`config.mk`:
```
export PLATFORM = asap7
export DESIGN_NAME = uart_frame_tx_flat
export DESIGN_NICKNAME = d
export VERILOG_FILES = /design/src/rtl/uart_frame_tx_if.sv /design/src/rtl/uart_frame_tx.sv /design/src/flat_wrapper.sv
export SDC_FILE = /design/constraint.sdc
export NUM_CORES = 1
export LEC_CHECK = 0
export ABC_AREA = 1
export BUFFER_PORTS_ARGS = -buffer_cell BUFx2_ASAP7_75t_R
export CAP_MARGIN = 15
export CORE_MARGIN = 1.5
export CORE_UTILIZATION = 62
export CORNER = TC
export DETAILED_ROUTE_END_ITERATION = 6
export GPL_ROUTABILITY_DRIVEN = 0
export HOLD_SLACK_MARGIN = 3.0
export PLACE_DENSITY = 0.93
export SLEW_MARGIN = 30
export SYNTH_ARGS = -nofsm -noshare
export SYNTH_HDL_FRONTEND = slang
export SYNTH_SLANG_ARGS = --single-unit
```
`constraint.sdc`:
```
# times in ps, capacitances in fF
create_clock -name clk -period 425 [get_ports clk]
set_clock_uncertainty 10 [all_clocks]
set_input_delay 63.75 -clock clk [delete_from_list [all_inputs] [get_ports clk]]
set_output_delay 63.75 -clock clk [all_outputs]
set_load 2 [all_outputs]
```
`src/rtl/uart_frame_tx_if.sv`:
```
// Handshake bundle for uart_frame_tx: sample-word capture side and byte stream to the UART.
// The master modport is the transmitter's view; slave is the source/sink side.
interface uart_frame_tx_if #(
  parameter int DATA_W = 32
);
  logic [DATA_W-1:0] signal;
  logic              signal_valid;
  logic              signal_ready;
  logic [7:0]        to_uart_data;
  logic              to_uart_valid;
  logic              to_uart_ready;
  logic              to_uart_error;

  modport master (
    input  signal, signal_valid, to_uart_ready,
    output signal_ready, to_uart_data, to_uart_valid, to_uart_error
  );

  modport slave (
    output signal, signal_valid, to_uart_ready,
    input  signal_ready, to_uart_data, to_uart_valid, to_uart_error
  );
endinterface

```
`src/rtl/uart_frame_tx.sv`:
```
// Framed packet transmitter: SOM, payload MSB-first, optional checksum, EOM, per-byte valid/ready.
// Optional checksum byte enabled by defining UART_FRAME_CHECKSUM_EN.
module uart_frame_tx #(
  parameter int         PAYLOAD_BYTES = 4,
  parameter logic [7:0] SOM_BYTE      = 8'h73,
  parameter logic [7:0] EOM_BYTE      = 8'h65,
  parameter int         COUNT_W       = 16
) (
  input  logic               clk,
  input  logic               reset,
  uart_frame_tx_if.master    bus,
  input  logic               continuous,
  output logic               busy,
  output logic [COUNT_W-1:0] frame_count
);
  localparam int DATA_W = 8 * PAYLOAD_BYTES;
  localparam int IDX_W  = $clog2(PAYLOAD_BYTES + 1);

  localparam logic [2:0] S_IDLE    = 3'd0;
  localparam logic [2:0] S_SOM     = 3'd1;
  localparam logic [2:0] S_PAYLOAD = 3'd2;
`ifdef UART_FRAME_CHECKSUM_EN
  localparam logic [2:0] S_CHK     = 3'd3;
`endif
  localparam logic [2:0] S_EOM     = 3'd4;

  logic [2:0]         r_state;
  logic [IDX_W-1:0]   r_idx;
  logic [DATA_W-1:0]  r_capture;
  logic [7:0]         r_data;
  logic               r_valid;
  logic               r_busy;
  logic [COUNT_W-1:0] r_count;

  logic               w_capture;
  logic               w_xfer;
  logic [7:0]         w_next_byte;
  logic               w_more;

  assign bus.signal_ready  = (r_state == S_IDLE);
  assign bus.to_uart_data  = r_data;
  assign bus.to_uart_valid = r_valid;
  assign bus.to_uart_error = 1'b0;
  assign busy              = r_busy;
  assign frame_count       = r_count;

  assign w_capture = (r_state == S_IDLE) && (bus.signal_valid || continuous);
  assign w_xfer    = r_valid && bus.to_uart_ready;
  assign w_more    = (r_idx < IDX_W'(PAYLOAD_BYTES));

  // r_idx counts bytes already loaded; it selects the next byte down from the MSB.
  always_comb begin
    w_next_byte = '0;
    for (int unsigned i = 0; i < PAYLOAD_BYTES; i++) begin
      if (IDX_W'(i) == r_idx) w_next_byte = r_capture[DATA_W-1-8*i -: 8];
    end
  end

`ifdef UART_FRAME_CHECKSUM_EN
  logic [7:0] w_chk;

  always_comb begin
    w_chk = '0;
    for (int unsigned i = 0; i < PAYLOAD_BYTES; i++) begin
      w_chk = w_chk + r_capture[8*i +: 8];
    end
  end
`endif

  always_ff @(posedge clk or negedge reset) begin
    if (!reset) begin
      r_state   <= S_IDLE;
      r_idx     <= '0;
      r_capture <= '0;
      r_data    <= '0;
      r_valid   <= 1'b0;
      r_busy    <= 1'b0;
      r_count   <= '0;
    end else begin
      case (r_state)
        S_IDLE: begin
          if (w_capture) begin
            r_capture <= bus.signal;
            r_data    <= SOM_BYTE;
            r_valid   <= 1'b1;
            r_busy    <= 1'b1;
            r_state   <= S_SOM;
          end
        end
        S_SOM: begin
          if (w_xfer) begin
            r_data  <= r_capture[DATA_W-1 -: 8];
            r_idx   <= IDX_W'(1);
            r_state <= S_PAYLOAD;
          end
        end
        S_PAYLOAD: begin
          if (w_xfer) begin
            if (w_more) begin
              r_data <= w_next_byte;
              r_idx  <= r_idx + 1'b1;
            end else begin
`ifdef UART_FRAME_CHECKSUM_EN
              r_data  <= w_chk;
              r_state <= S_CHK;
`else
              r_data  <= EOM_BYTE;
              r_state <= S_EOM;
`endif
            end
          end
        end
`ifdef UART_FRAME_CHECKSUM_EN
        S_CHK: begin
          if (w_xfer) begin
            r_data  <= EOM_BYTE;
            r_state <= S_EOM;
          end
        end
`endif
        S_EOM: begin
          if (w_xfer) begin
            r_valid <= 1'b0;
            r_busy  <= 1'b0;
            r_count <= r_count + 1'b1;
            r_idx   <= '0;
            r_state <= S_IDLE;
          end
        end
        default: r_state <= S_IDLE;
      endcase
    end
  end
endmodule

```
`src/flat_wrapper.sv`:
```
// flat-port wrapper written by rule: the top's interface ports become plain ports
module uart_frame_tx_flat 
#(
  parameter int         PAYLOAD_BYTES = 4,
  parameter logic [7:0] SOM_BYTE      = 8'h73,
  parameter logic [7:0] EOM_BYTE      = 8'h65,
  parameter int         COUNT_W       = 16
)
  (clk, reset, continuous, busy, frame_count, bus_signal, bus_signal_valid, bus_to_uart_ready, bus_signal_ready, bus_to_uart_data, bus_to_uart_valid, bus_to_uart_error);
  uart_frame_tx_if #(.DATA_W(32)) bus_i ();
  input  logic clk;
  input  logic reset;
  input  logic continuous;
  output logic busy;
  output logic [COUNT_W-1:0] frame_count;
  input wire logic [$bits(bus_i.signal)-1:0] bus_signal;
  input wire logic [$bits(bus_i.signal_valid)-1:0] bus_signal_valid;
  input wire logic [$bits(bus_i.to_uart_ready)-1:0] bus_to_uart_ready;
  output wire logic [$bits(bus_i.signal_ready)-1:0] bus_signal_ready;
  output wire logic [$bits(bus_i.to_uart_data)-1:0] bus_to_uart_data;
  output wire logic [$bits(bus_i.to_uart_valid)-1:0] bus_to_uart_valid;
  output wire logic [$bits(bus_i.to_uart_error)-1:0] bus_to_uart_error;
  assign bus_i.signal = bus_signal;
  assign bus_i.signal_valid = bus_signal_valid;
  assign bus_i.to_uart_ready = bus_to_uart_ready;
  assign bus_signal_ready = bus_i.signal_ready;
  assign bus_to_uart_data = bus_i.to_uart_data;
  assign bus_to_uart_valid = bus_i.to_uart_valid;
  assign bus_to_uart_error = bus_i.to_uart_error;
  uart_frame_tx #(.PAYLOAD_BYTES(PAYLOAD_BYTES), .SOM_BYTE(SOM_BYTE), .EOM_BYTE(EOM_BYTE), .COUNT_W(COUNT_W)) u_core (.clk(clk), .reset(reset), .bus(bus_i), .continuous(continuous), .busy(busy), .frame_count(frame_count));
endmodule
```
==> impl_results.md, run 1 <==
* TNS Setup at 0 ps
* Fmax at 2840 MHz
* Fin. Hold Viols at 0
* Final worst slack at 73.0 ps
* Cell Area, Placed at 60.1 µm²
* Crit Reg-Reg Startpoint: u_core.r_state[1]$_DFFE_PN0P_
* Yosys top cell area share at 45.9%
* # IOs at 65
* Residual DRC at 0
* Root buf cell: BUFx2
* CP max FO at 33
* CTS HTree Levels at 3
* Area growth from synthesis to layout at 18.8%
* Initial DRC count at 84
* Peak VDD IR at 4.42 mV
* M4 WL at 130 µm
* Max-slew headroom at 35.9%
* Die X-Extent at between 10 and 15 µm
* Core area at 81.3 µm²
* CP Class: flop to primary output
* Layout Nets at 546
* Critical Path Sink: bus_signal_ready
* Post-synth top cells: 66 x INVx1, 63 x DFFASRHQNx1, 51 x AO21x1, 44 x AND3x1, 41 x NAND2x1
* Post-route cell area at between 60 and 70 µm²
* CP top delay family: buffers and inverters
* CP arrival at 278 ps
* Cell row count at 33
* Slowest CP cell: DFFASRHQNx1
* Final design utilization at 76.0%
* CP Capture Type: primary output
* WP data required at 351 ps
* Final Slew Violations at 0
* Flops & latches, synth at 63
* Post-DRT Antenna Nets at 0
* Total track usage at roughly 8.5%
* Status: completed
* CTS resizes at 0
* Die Y at 12.2 µm
* Pre-CTS WS at between 100 and 150 ps
* Worst Hold Class: input port to flop
* Layout cell share with drive strength beyond 1 at a little under a quarter
* Post-route clock period utilization at 82.8%
* Pwr dens at approximately 14000 nW/µm²
* WL final at 1010 µm
* Post-synth cell types at 27
* Ys flop type: DFFASRHQNx1
* Worst-Skew Late Latency at 62 ps
* Vias in the first global route at 3490
* Largest stage delay on the critical path at 78 ps
* DRT M2 WL at 313 µm
* WP buf/inv at 2
* Most common cell in the netlist: INVx1
* Post-route minimum period at 352 ps
* Worst Setup SP: u_core.r_state[1]$_DFFE_PN0P_
* Largest net degree at the start of global routing at 64
* Clk pin slew, worst setup/hold paths at 30 ps
* Hold slack at 9.21 ps
* # port buffers at 63
* Ant diodes at 0
* First-pass GRT wire length at 1650 µm
* Slew @ Worst Pin at 205 ps
* Worst path cell trace: AND3x1 -> BUFx3 -> BUFx2
* Worst R2R Path Depth at 7
* Post-DP HPWL at 772 µm
* Vias at ~3700
* GR Overflow Total at 0
* CTS tree: built
* Worst path depth at 3
* M3 wire length at about 500 µm
* Ys Warns at 1
* Mapped Cells at 387
* Startpoint types: flop
* Area leader, netlist: DFFASRHQNx1
* Seq/Total Area, Yosys at 45.9%
* CTS Buffer Depth at 2
* Clk sinks at 63
* CTS buffer count at 9
* Worst R2R End: u_core.bus.to_uart_data[6]$_DFFE_PN0P_
* RSZ-0062 raised after global routing: no
* Post-Syn Area at ~52 µm²
* Via-to-Cell Ratio at between 6 and 7
* # hold bufs at CTS at 0
* Async S/R FF share, synth at 100%
* DR pass1 iterations at 4
* Die ar. at 148 µm²
* Initial Util at 63.9%
* # setup viols final at 0
* Maxcap violations at 0
* Routed length per instance at 1.75 µm
* Reg2reg setup slack at 98 ps
* Post-Synthesis Mean Instance Area at between 0.1 and 0.15 µm²
* Ranking of synthesized cells by area: DFFASRHQNx1 46%, AO21x1 8.6%, AND3x1 7.4%
* LEAKAGE at 0.0419 µW
* Post-CTS setup repair buffer count at 0
-- registers in the layout (all words and copies together), names as in the netlist --
name / flops
u_core.bus.to_uart_valid: 1
u_core.frame_count: 16
u_core.bus.to_uart_data: 8
u_core.r_state: 3
u_core.r_capture: 32
u_core.r_idx: 3
-- cells by family after synthesis --
family	after synthesis	share of synthesized area (%)
buffers and inverters	90	9.25
xor gates and xnor gates	13	4.01
and+or+nand+nor	126	22.1
AOI/OAI and AO/OA	93	18.5
other	2	0.168
DFF	63	45.9
-- cells in the final DEF (no fill, tap or decap), drive strengths merged --
cell type and n:
AND2 12, AND3 44, AO21 52, AO22 2, AO32 1, AOI21 8, AOI211 3, AOI22 5
BUF 83, DFFASRHQN 63, INV 72, NAND2 43, NAND3 4, NOR2 21, NOR3 1, OA21 5
OAI21 17, OR3 1, TIEHI 63, TIELO 1, XOR2 13
-- area by class of cell --
class	count	area (µm²)
Tie cell	64	2.80
Multi-Input combinational cell	232	23.2
Fill cell	375	19.5
Tap cell	66	1.92
Inverter	71	3.28
Clock buffer	15	1.59
Clock inverter	1	0.0729
Timing Repair Buffer	68	5.03
Sequential cell	63	23.9
-- metal layers --
layer	vias up	track usage (%)
M1	1407	-
M2	1969	18.5
M3	277	17.5
M4	52	2.46
M5	2	3.25
M6	0	0
M7	-	0
-- power by group --
part / internal [µW] / switching [µW] / leakage [µW] / total [µW]
clock: 63.8 / 61.0 / 0.00199 / 125
sequential: 256 / 35.2 / 0.0106 / 291
combinational: 169 / 263 / 0.0294 / 432
-- worst min path at each step --
stage | depth (start not counted) | slack (ps) | to | from
after global routing | 2 | 4 | u_core.r_capture[6]$_DFFE_PN0P_ | bus_signal[6]
final | 2 | 9 | u_core.r_capture[6]$_DFFE_PN0P_ | bus_signal[6]
after global placement | 1 | 54 | u_core.frame_count[5]$_DFFE_PN0P_ | u_core.frame_count[5]$_DFFE_PN0P_
after detailed placement | 1 | 55 | u_core.frame_count[5]$_DFFE_PN0P_ | u_core.frame_count[5]$_DFFE_PN0P_
after floorplan | 0 | 33 | u_core.bus.to_uart_data[0]$_DFFE_PN0P_ | reset
after CTS | 2 | 8 | u_core.r_capture[6]$_DFFE_PN0P_ | bus_signal[6]
-- stage by stage --
stage	cells	total power [µW]
2_1_floorplan	449	668
3_3_place_gp	564	716
3_5_place_dp	564	726
4_1_cts	580	847
5_1_grt	580	879
6_report	580	848
Power figures use the tool's default switching activity.
==> inputs of run 2 (changes only) <==
--- a/config.mk
+++ b/config.mk
@@ -9,12 +9,12 @@
 export BUFFER_PORTS_ARGS = -buffer_cell BUFx2_ASAP7_75t_R
 export CAP_MARGIN = 15
 export CORE_MARGIN = 1.5
-export CORE_UTILIZATION = 62
+export CORE_UTILIZATION = 52
 export CORNER = TC
 export DETAILED_ROUTE_END_ITERATION = 6
 export GPL_ROUTABILITY_DRIVEN = 0
 export HOLD_SLACK_MARGIN = 3.0
-export PLACE_DENSITY = 0.93
+export PLACE_DENSITY = 0.84
 export SLEW_MARGIN = 30
 export SYNTH_ARGS = -nofsm -noshare
 export SYNTH_HDL_FRONTEND = slang
==> constraint.sdc (replaced) <==
# times in ps, capacitances in fF
create_clock -name clk -period 322 [get_ports clk]
set_clock_uncertainty 10 [all_clocks]
set_input_delay 48.3 -clock clk [delete_from_list [all_inputs] [get_ports clk]]
set_output_delay 48.3 -clock clk [all_outputs]
set_load 2 [all_outputs]
==> run 2 against run 1 <==
Die area is 14% higher. Routed wire length is 3.5% higher. Cell count is 7.9% higher. Critical path depth is 4 higher. Combinational power is 39% higher. Critical endpoint is now u_core.bus.to_uart_data[4]$_DFFE_PN0P_. Largest power group unchanged.
==> impl_results.md, run 2 (synthesis results as in run 1) <==
* Fillers at 529
* Peak VDD IR at ~6.1 mV
* CP max FO at 7
* Layout Nets at 586
* # setup viols final at 0
* Cell row count at 36
* LEAKAGE at 0.0450 µW
* Area growth from synthesis to layout at 25.0%
* Sw frac at a little over two fifths
* CP arrival at ~350 ps
* Residual DRC at 0
* CP Class: flop to flop
* Post-DRT Antenna Nets at 0
* Via-to-Cell Ratio at 6.12
* Logic pwr share at 53.0%
* Maxcap violations at 0
* Slew @ Worst Pin at 146 ps
* CTS HTree Levels at 3
* GR Overflow Total at 0
* # port buffers at 63
* Psw at roughly 480 µW
* Largest reg by FF count: u_core.r_capture
* Max reg flops at 32
* Hold slack at around 6.1 ps
* Worst Setup SP: u_core.r_state[1]$_DFFE_PN0P_
* Initial DRC count at 98
* Core area at 96.6 µm²
* CTS buffer count at 9
* Vias in the first global route at about 3600
* CTS tree: built
* Clk sinks at 63
* Status: completed
* Total track usage at under 10%
* Ant diodes at 0
* Reg2reg setup slack at a little under 9 ps
* Max-slew headroom at 54.4%
* P_int at ~650 µW
* CTS Buffer Depth at 2
* Fmax at between 3000 and 4000 MHz
* Flop pwr share at between 30% and 40%
* WP data required at 356 ps
* # IOs at 65
* Post-DP HPWL at between 700 and 800 µm
* Clk pin slew, worst setup/hold paths at between 30 and 40 ps
* Die X-Extent at about 13 µm
* DR pass1 iterations at 4
* Crit Reg-Reg Startpoint: u_core.r_state[1]$_DFFE_PN0P_
* Startpoint types: flop
* CP Capture Type: flop
* Post-route minimum period at 313 ps
* RSZ-0062 raised after global routing: no
* Clock network power share at between 10% and 20%
* Final Slew Violations at 0
* Initial Util at between 50% and 60%
* WL final at 1050 µm
* Layout cell share with drive strength beyond 1 at between 20% and 30%
* Commonest cells after routing, fill and taps aside: 106 x BUFx2, 66 x INVx1, 63 x DFFASRHQNx1, 63 x TIEHIx1, 51 x AO21x1
* TNS Setup at 0 ps
* Routed length per instance at 1.67 µm
* Largest net degree at the start of global routing at 35
* Final design utilization at 67.3%
* Most common cell after layout, fill and taps aside: BUFx2
* Post-route clock period utilization at 97.2%
* Worst R2R Path Depth at 7
* Die ar. at 169 µm²
* Worst Hold Class: input port to async pin
* Fin. Hold Viols at 0
* Pwr dens at 17400 nW/µm²
* Worst-Skew Late Latency at roughly 64 ps
* Root buf cell: BUFx2
* Die Y at 13.0 µm
* Vias at roughly 3800
* First-pass GRT wire length at 1670 µm
[run 2: metal layers]
metal	track usage [%]	up-vias	share of wire [%]	routed length, µm
M1	-	1488	-	-
M4	2.76	61	11	118
M3	15.8	259	51	535
M6	0	0	0	0
M7	0	-	0	0
M2	16.3	2026	33	345
M5	2.94	0	4.6	48
[run 2: power by group through the flow]
stage / clock network [µW] / logic (µW) / registers [µW]
floorplan: 0 / 503 / 379
global placement: 0 / 577 / 383
detailed placement: 0 / 585 / 386
CTS: 154 / 594 / 378
global route: 162 / 631 / 382
finish: 154 / 600 / 378
[run 2: worst paths after layout]
kind	endpoint
worst max-delay path	u_core.bus.to_uart_data[4]$_DFFE_PN0P_
worst min-delay path	u_core.r_capture[6]$_DFFE_PN0P_
worst max register to register	u_core.bus.to_uart_data[4]$_DFFE_PN0P_
worst min register to register	u_core.frame_count[5]$_DFFE_PN0P_
max in group asynchronous	u_core.r_capture[0]$_DFFE_PN0P_
min in group clk	u_core.r_capture[20]$_DFFE_PN0P_
[run 2: layout make-up]
type	instances	area, µm²	area share, %
flip-flops and latches	63	23.9	36.8
repair buffers	107	8.06	12.4
clock buffers	12	1.21	1.86
well taps	72	2.10	3.23
multi-input cells	233	23.3	35.9
tie cells	64	2.80	4.31
clock inverters	4	0.321	0.494
inverters	71	3.28	5.05
[run 2: repair_timing]
item | 4_1_cts | 5_1_grt
setup buffers | 0 | 0
gates resized for setup | 1 | 2
hold buffers | 29 | 5
pin swaps | 0 | 1
cloned | 0 | 1
endpoints found under the setup margin | 1 | 5
endpoints found under the hold margin | 58 | 5
[run 2: worst max-delay path: stages (launching register included)]
cell and delay, ps:
DFFASRHQNx1 80, INVx3 17, AND3x1 52, INVx5 18
AO21x2 38, NAND2x1 41, OAI21x1 21, OAI21x1 14
[run 2: through the flow]
step                      power [µW]  cells  worst slack, ps  cell area [µm²]
after floorplan                  882    449             39.0             54.7
after global placement           961    575             19.8             60.8
after detailed placement         971    575             12.1             60.8
after CTS                       1130    620             1.03             64.5
after global routing            1180    626             2.55             65.0
final                           1130    626             8.94             65.0
